**config.mk**
```make
export PLATFORM = ihp-sg13g2
export DESIGN_NAME = dds_multi_core
export DESIGN_NICKNAME = d
export VERILOG_FILES = /design/src/rtl/dds_multi_core.sv
export SDC_FILE = /design/constraint.sdc
export NUM_CORES = 1
export LEC_CHECK = 0
export BUFFER_PORTS_ARGS = -buffer_cell sg13g2_buf_2
export CORE_ASPECT_RATIO = 2
export CORE_MARGIN = 20
export CORE_UTILIZATION = 53
export CTS_BUF_LIST = sg13g2_buf_8
export CTS_CLUSTER_DIAMETER = 40
export DETAILED_ROUTE_END_ITERATION = 7
export PLACE_DENSITY = 0.79
export SYNTH_ARGS = -nofsm -noshare
export SYNTH_HDL_FRONTEND = slang
export SYNTH_SLANG_ARGS = --single-unit
```
**constraint.sdc**
```tcl
create_clock -name clock -period 1.4 [get_ports clock]
set_clock_uncertainty 0.1 [all_clocks]
set_input_delay 0.14 -clock clock [delete_from_list [all_inputs] [get_ports clock]]
set_output_delay 0.14 -clock clock [all_outputs]
set_load 0.01 [all_outputs]
```
**src/rtl/dds_multi_core.sv**
```systemverilog
// dds_multi_core: multi-channel DDS register writer.
//
// Programs an AD9959-style DDS through an external byte serializer. After reset
// it writes CSR/FR1/CFR and pulses io_update. On each accepted load it writes
// only the channels whose tuning/amplitude words changed since the last update,
// then pulses io_update once.
//
// Parameters:
//   NUM_CH     number of DDS channels (1..4)
//   IOUPD_CYC  io_update high time in clock cycles (1..15)
// Ports:
//   clock, reset_n         rising-edge clock, synchronous active-low reset
//   ftw, asf               per-channel tuning words / amplitude scale factors
//   pow                    per-channel phase offsets (only with DDS_PHASE_EN)
//   vco_gain, clock_multiplier, dac_fscale   static init configuration
//   load / ready / dropped new-value request, idle flag, sticky lost-load flag
//   busy / trigger         serializer handshake
//   packs_to_send          byte count of the current transfer
//   data_input             right-aligned transfer payload
//   master_reset           held high from reset until the first transfer
//   io_update              DDS register latch strobe
// Build option: define DDS_PHASE_EN to add the pow port and CPOW0 writes.
module dds_multi_core #(
    parameter int unsigned NUM_CH    = 2,
    parameter int unsigned IOUPD_CYC = 4
) (
    input  logic                 clock,
    input  logic                 reset_n,
    input  logic [32*NUM_CH-1:0] ftw,
    input  logic [10*NUM_CH-1:0] asf,
`ifdef DDS_PHASE_EN
    input  logic [14*NUM_CH-1:0] pow,
`endif
    input  logic                 vco_gain,
    input  logic [4:0]           clock_multiplier,
    input  logic [1:0]           dac_fscale,
    input  logic                 load,
    output logic                 ready,
    output logic                 dropped,
    input  logic                 busy,
    output logic                 trigger,
    output logic [4:0]           packs_to_send,
    output logic [63:0]          data_input,
    output logic                 master_reset,
    output logic                 io_update
);

    localparam int unsigned CH_W = (NUM_CH > 1) ? $clog2(NUM_CH) : 1;
    localparam logic [3:0] IOUPD_LAST = 4'(IOUPD_CYC - 1);

    typedef enum logic [3:0] {
        StReset, StInitCsr, StInitFr1, StInitCfr, StIdle, StScan, StChCsr, StChFtw,
`ifdef DDS_PHASE_EN
        StChPow,
`endif
        StChAsf, StIoupd, StWait
    } state_e;

    state_e              state_q, state_d, ret_q, ret_d;
    logic                phase_q, phase_d;  // 0: instruction byte, 1: data bytes
    logic [CH_W-1:0]     ch_q, ch_d;
    logic [3:0]          cnt_q, cnt_d;
    logic                trigger_q, trigger_d;
    logic [4:0]          packs_q, packs_d;
    logic [63:0]         data_q, data_d;
    logic                master_reset_q, master_reset_d;
    logic                dropped_q, dropped_d;
    logic                primed_q, primed_d;  // a full write has happened since reset
    logic [NUM_CH-1:0]   ftw_dirty_q, ftw_dirty_d, asf_dirty_q, asf_dirty_d;

    logic [NUM_CH-1:0][31:0] shadow_ftw_q, last_ftw_q;
    logic [NUM_CH-1:0][9:0]  shadow_asf_q, last_asf_q;
`ifdef DDS_PHASE_EN
    logic [NUM_CH-1:0][13:0] shadow_pow_q, last_pow_q;
    logic [NUM_CH-1:0]       pow_dirty_q, pow_dirty_d;
`endif

    logic                load_accept, ioupd_done;
    logic [NUM_CH-1:0]   scan_ftw_dirty, scan_asf_dirty, scan_chan, chan_dirty;
    logic                scan_any, nxt_found;
    logic [CH_W-1:0]     scan_first, nxt_ch;
    state_e              after_csr, after_ftw, after_pow, after_asf;
    logic                reg_valid;
    logic [7:0]          reg_addr;
    logic [4:0]          reg_bytes;
    logic [63:0]         reg_data;
    state_e              reg_follow;

    assign load_accept = (state_q == StIdle) && load;
    assign ioupd_done  = (state_q == StIoupd) && (cnt_q == IOUPD_LAST);

    // Dirty detection against the last values committed by io_update.
    always_comb begin
        scan_ftw_dirty = '0;
        scan_asf_dirty = '0;
        for (int k = 0; k < int'(NUM_CH); k++) begin
            scan_ftw_dirty[k] = !primed_q || (shadow_ftw_q[k] != last_ftw_q[k]);
            scan_asf_dirty[k] = !primed_q || (shadow_asf_q[k] != last_asf_q[k]);
        end
        scan_chan = scan_ftw_dirty | scan_asf_dirty;
        chan_dirty = ftw_dirty_q | asf_dirty_q;
`ifdef DDS_PHASE_EN
        for (int k = 0; k < int'(NUM_CH); k++) begin
            scan_chan[k] = scan_chan[k] || !primed_q || (shadow_pow_q[k] != last_pow_q[k]);
        end
        chan_dirty = chan_dirty | pow_dirty_q;
`endif
    end

    // Lowest dirty channel at scan time, and next dirty channel above ch_q.
    always_comb begin
        scan_any   = |scan_chan;
        scan_first = '0;
        nxt_found  = 1'b0;
        nxt_ch     = '0;
        for (int k = int'(NUM_CH) - 1; k >= 0; k--) begin
            if (scan_chan[k]) begin
                scan_first = CH_W'(k);
            end
            if (chan_dirty[k] && (k > int'(ch_q))) begin
                nxt_found = 1'b1;
                nxt_ch    = CH_W'(k);
            end
        end
    end

    // Per-channel register chain: CSR -> FTW -> (POW) -> ASF, skipping clean ones.
    always_comb begin
        after_asf = nxt_found ? StChCsr : StIoupd;
        after_pow = asf_dirty_q[ch_q] ? StChAsf : after_asf;
`ifdef DDS_PHASE_EN
        after_ftw = pow_dirty_q[ch_q] ? StChPow : after_pow;
`else
        after_ftw = after_pow;
`endif
        after_csr = ftw_dirty_q[ch_q] ? StChFtw : after_ftw;
    end

    // Address, size and payload of the register written by the current state.
    always_comb begin
        reg_valid  = 1'b1;
        reg_addr   = 8'h00;
        reg_bytes  = 5'd0;
        reg_data   = '0;
        reg_follow = StIdle;
        case (state_q)
            StInitCsr: begin
                reg_addr = 8'h00; reg_bytes = 5'd1; reg_data = 64'h06;
                reg_follow = StInitFr1;
            end
            StInitFr1: begin
                reg_addr = 8'h01; reg_bytes = 5'd3;
                reg_data = {40'b0, vco_gain, clock_multiplier, 18'b0};
                reg_follow = StInitCfr;
            end
            StInitCfr: begin
                reg_addr = 8'h03; reg_bytes = 5'd3;
                reg_data = {54'b0, dac_fscale, 8'b0};
                reg_follow = StIoupd;
            end
            StChCsr: begin
                reg_addr = 8'h00; reg_bytes = 5'd1;
                reg_data = {56'b0, 8'h06 | (8'h10 << ch_q)};
                reg_follow = after_csr;
            end
            StChFtw: begin
                reg_addr = 8'h04; reg_bytes = 5'd4;
                reg_data = {32'b0, shadow_ftw_q[ch_q]};
                reg_follow = after_ftw;
            end
`ifdef DDS_PHASE_EN
            StChPow: begin
                reg_addr = 8'h05; reg_bytes = 5'd2;
                reg_data = {50'b0, shadow_pow_q[ch_q]};
                reg_follow = after_pow;
            end
`endif
            StChAsf: begin
                reg_addr = 8'h06; reg_bytes = 5'd3;
                reg_data = {40'b0, 11'b0, 1'b1, 2'b0, shadow_asf_q[ch_q]};
                reg_follow = after_asf;
            end
            default: reg_valid = 1'b0;
        endcase
    end

    always_comb begin
        state_d        = state_q;
        ret_d          = ret_q;
        phase_d        = phase_q;
        ch_d           = ch_q;
        cnt_d          = '0;
        trigger_d      = 1'b0;
        packs_d        = packs_q;
        data_d         = data_q;
        master_reset_d = master_reset_q;
        dropped_d      = dropped_q | (load && (state_q != StIdle));
        primed_d       = primed_q;
        ftw_dirty_d    = ftw_dirty_q;
        asf_dirty_d    = asf_dirty_q;
`ifdef DDS_PHASE_EN
        pow_dirty_d    = pow_dirty_q;
`endif
        if (reg_valid) begin
            trigger_d      = 1'b1;
            master_reset_d = 1'b0;
            state_d        = StWait;
            if (!phase_q) begin
                packs_d = 5'd1;
                data_d  = {56'b0, reg_addr};
                ret_d   = state_q;
                phase_d = 1'b1;
            end else begin
                packs_d = reg_bytes;
                data_d  = reg_data;
                ret_d   = reg_follow;
                phase_d = 1'b0;
                // Last register of a channel: move on to the next dirty one.
                if (reg_follow == StChCsr) begin
                    ch_d = nxt_ch;
                end
            end
        end else begin
            case (state_q)
                StReset: state_d = StInitCsr;
                StIdle:  if (load) state_d = StScan;
                StScan: begin
                    ftw_dirty_d = scan_ftw_dirty;
                    asf_dirty_d = scan_asf_dirty;
`ifdef DDS_PHASE_EN
                    for (int k = 0; k < int'(NUM_CH); k++) begin
                        pow_dirty_d[k] = !primed_q || (shadow_pow_q[k] != last_pow_q[k]);
                    end
`endif
                    primed_d = 1'b1;
                    ch_d     = scan_first;
                    phase_d  = 1'b0;
                    state_d  = scan_any ? StChCsr : StIdle;
                end
                StIoupd: begin
                    cnt_d = cnt_q + 4'd1;
                    if (ioupd_done) state_d = StIdle;
                end
                // The previous trigger must be gone and the serializer idle.
                StWait:  if (!trigger_q && !busy) state_d = ret_q;
                default: state_d = StReset;
            endcase
        end
    end

    always_ff @(posedge clock) begin
        if (!reset_n) begin
            state_q        <= StReset;
            ret_q          <= StReset;
            phase_q        <= 1'b0;
            ch_q           <= '0;
            cnt_q          <= '0;
            trigger_q      <= 1'b0;
            packs_q        <= '0;
            data_q         <= '0;
            master_reset_q <= 1'b1;
            dropped_q      <= 1'b0;
            primed_q       <= 1'b0;
            ftw_dirty_q    <= '0;
            asf_dirty_q    <= '0;
            shadow_ftw_q   <= '0;
            shadow_asf_q   <= '0;
            last_ftw_q     <= '0;
            last_asf_q     <= '0;
`ifdef DDS_PHASE_EN
            pow_dirty_q    <= '0;
            shadow_pow_q   <= '0;
            last_pow_q     <= '0;
`endif
        end else begin
            state_q        <= state_d;
            ret_q          <= ret_d;
            phase_q        <= phase_d;
            ch_q           <= ch_d;
            cnt_q          <= cnt_d;
            trigger_q      <= trigger_d;
            packs_q        <= packs_d;
            data_q         <= data_d;
            master_reset_q <= master_reset_d;
            dropped_q      <= dropped_d;
            primed_q       <= primed_d;
            ftw_dirty_q    <= ftw_dirty_d;
            asf_dirty_q    <= asf_dirty_d;
`ifdef DDS_PHASE_EN
            pow_dirty_q    <= pow_dirty_d;
            if (load_accept) shadow_pow_q <= pow;
            if (ioupd_done)  last_pow_q   <= shadow_pow_q;
`endif
            if (load_accept) begin
                shadow_ftw_q <= ftw;
                shadow_asf_q <= asf;
            end
            if (ioupd_done) begin
                last_ftw_q <= shadow_ftw_q;
                last_asf_q <= shadow_asf_q;
            end
        end
    end

    assign ready         = (state_q == StIdle);
    assign io_update     = (state_q == StIoupd);
    assign dropped       = dropped_q;
    assign trigger       = trigger_q;
    assign packs_to_send = packs_q;
    assign data_input    = data_q;
    assign master_reset  = master_reset_q;

endmodule

```
==> results.yml <==
timing:
  setup_viol: 2
  worst_slack_ps: -126.7
  min_period_ps: 1527
  hold_violations: 0
  worst_slew_pin_slew_ps: 268.7
  rsz0062_at_grt: "true"
  hold_slack_ps: 26.77
  fmax_ghz: 0.6550
  fin_crit_sh: 1.090
  slew_viol_final: 0
  drv_fanout: 0
  slew_headroom: 0.8928
critical_path:
  crit_start: "shadow_ftw_q[17]"
  slowest_delay_ps: 250
  crit_path_end_kind: "register"
  crit_chain: "xnor2_1 > nand4_1 > nor3_1 > buf_2 > nand4_1 > o21ai_1 > a221oi_1"
  path_buf_inv: 1
  timing_worst_setup_path_type: "register to register"
  timing.rr.start: "shadow_ftw_q[17]"
  cpMaxStageDelayCell: "nand4_1"
  arrival_ps: 1560
  critPathMostFrequentCell: "nand4_1"
  cp-start-kind: "register"
  path_max_fanout: 2
  critical-path-top-delay-family: "simple AND/OR/NAND/NOR gates"
  worstPathRequired_ps: 1430
global_route:
  grt_pass1_vias: 9150
  grt_pass1_wl_um: 67250
  grt-ovfl-total: 0
  track_usage: 0.1025
  antenna_found_initial: 0
  grt_max_degree: 9
cells_and_area:
  fin_util: 0.6802
  fill_cells: 1872
  area_growth_pct: 26.29
  num_antenna_cells: 0
  multi_input_area_mm2: 0.008970
  seq_area_mm2: 0.01104
  nets: 1768
  drive_gt1_frac: 0.1656
synthesis:
  synth-xor-area-share: 0.05580
  synth_cell_types: 36
  yosys.area_share.simple: 0.1415
  netlist_instances: 1072
  synth_area_mm2: 0.02133
  synth_comb_area_leader: "multiplexers"
  ys_seq_area_frac: 0.5168
  synth-compound-area-share: 0.04978
  synth_seq_cells: 225
  synthMuxAreaShare: 0.1710
  yosysWarningCount: 1
  avgSynthCellArea_um2: 19.90
clock_network:
  cts.clk_slew.worst_paths_ps: 30
  clk_root_buffer_cell: "buf_8"
  cts_max_level: 3
  cts.path.max_buffers: 3
  cts.sinks: 225
  clock_latency_ps: 280
  cts_made_buffers: 39
  cts_tree: "built"
drt:
  wl_per_cell_um: 27.09
  drc: 0
  vias: 9188
  drt_iter0_drc: 489
  routed_wirelength_um: 45480
  via_per_inst: 5.472
  drt_first_pass_iters: 4
  final_antenna_net_count: 0
run:
  cap_violations: 0
pwr:
  p_int_mw: 11.85
  power_leakage_nw: 958.7
  peakVddDrop_mv: 6.729
  power_frac_seq: 0.625
  switching_share: 0.1829
  p_clk_frac: 0.269
  pwr-share-comb: 0.105
  switchingPower_mw: 2.652
  powerDensity_mw_per_mm2: 538.4
outcome:
  status: "finished with violations"
  violations: "negative setup slack"
die:
  core_area_mm2: 0.03961
  num_io_pins: 170
  initial_utilization: 0.5386
  nWellTaps: 0
  dieArea_mm2: 0.05887
  chipHeight_um: 323.7
  die_width_um: 181.9
  row_count: 74
placed_design:
  hpwl_um: 36960
  gp_congestion: 0.5250
  portBuffers: 135
hold_path:
  hp-class: "input port to register"
  worstHoldStart: "ftw[34]"
## power groups by stage
stage	clock network (mW)	registers, mW	logic (mW)
3_3_place_gp	0	9.15	1.38
3_5_place_dp	0	9.15	1.40
6_report	3.91	9.07	1.53
2_1_floorplan	0	9.14	0.914
5_1_grt	4.16	9.08	1.66
4_1_cts	3.93	9.06	1.42
## path summary, 6_finish.rpt
kind	to	slack, ps	depth (start not counted)
max reg2reg	state_q[1]	-130	7
max	state_q[1]	-130	7
min	shadow_ftw_q[34]	30	3
min reg2reg	dropped	190	2
## stage by stage
stage	instance area (µm²)	instances	setup TNS [ps]	total power [mW]	setup slack (ps)
floorplan	23200	1329	0	10.05	79.27
global placement	25300	1600	-366.3	10.52	-141.6
detailed placement	25300	1600	-686.8	10.55	-176.9
CTS	26540	1659	-205.2	14.42	-123.7
global route	26940	1679	-434.6	14.90	-225.7
finish	26940	1679	-206.3	14.51	-126.7
## routing by layer
metal / GRT usage / part of all wire / wire (µm) / vias up
Metal1: - / - / - / 4774
Metal2: 0.2926 / 0.57 / 26150 / 4136
Metal3: 0.1336 / 0.38 / 17120 / 274
Metal4: 0.004537 / 0.048 / 2177 / 4
Metal5: 0 / 0.00073 / 33 / -
## area by class of cell
| class | count | area share |
|---|---|---|
| clock inverter | 6 | 0.001751 |
| inverter | 24 | 0.004916 |
| multi-input combinational | 718 | 0.3330 |
| clock buffer | 42 | 0.03677 |
| tie | 259 | 0.06977 |
| timing repair buffer | 405 | 0.1442 |
| sequential | 225 | 0.4096 |
## Yosys cell counts (all sizes together)
cell / instances / area, µm²
a21o: 5 / 63.50
a21oi: 33 / 299.4
a221oi: 7 / 101.6
a22oi: 40 / 433.9
and2: 177 / 1606
and3: 2 / 25.40
buf: 103 / 1245
dfrbpq: 225 / 11020
inv: 24 / 132.5
mux2: 201 / 3647
nand2: 31 / 235.9
nand2b: 19 / 172.4
nand3: 13 / 117.9
nand3b: 1 / 12.70
nand4: 19 / 206.8
nor2: 33 / 243.1
nor2b: 6 / 65.32
nor3: 14 / 127.0
nor4: 10 / 130.6
o21ai: 18 / 163.3
or2: 4 / 36.29
or3: 3 / 38.10
tiehi: 1 / 7.258
tielo: 1 / 7.258
xnor2: 76 / 1103
xor2: 6 / 87.09
## placed cells by master (no fill, tap or decap), types with 19 or more instances in the layout
cell type        n
and2_1         173
dlygate4sd3_1   24
buf_1          175
mux2_1         201
a22oi_1         40
dfrbpq_1       218
buf_2          171
tiehi          225
nand4_1         19
buf_8           60
a21oi_1         33
nand2_1         28
inv_1           27
tielo           34
nor2_1          32
xnor2_1         76
## timing repair
action,CTS,global route
pin swaps,10,14
setup endpoints to repair,30,136
hold endpoints to repair,10,15
resized for setup,4,32
gates cloned,0,0
hold buffers,9,15
setup buffers,3,6
## cell families (layout without fill, tap and decap cells)
family | Yosys count | in the layout
AND/OR/NAND/NOR | 332 | 332
flip-flops | 225 | 225
multiplexers | 201 | 201
buffers and inverters | 127 | 477
AO/OA/AOI/OAI | 103 | 103
XOR/XNOR | 82 | 82
other | 2 | 259
## worst reg2reg max path: stages, from the launching register on
cell and delay (ps):
dfrbpq_1 190, xnor2_1 110, nand4_1 250, nor3_1 150, buf_2 110, nand4_1 150, o21ai_1 220, a221oi_1 120
## flip-flops by register name (all words and copies together) (netlist names), 3 cells and up
signal	cells
packs_to_send	3
shadow_asf_q	20
ret_q	4
state_q	4
last_ftw_q	64
data_input	32
shadow_ftw_q	64
last_asf_q	20
cnt_q	4
Note: power is estimated with default switching activity, not from simulation.
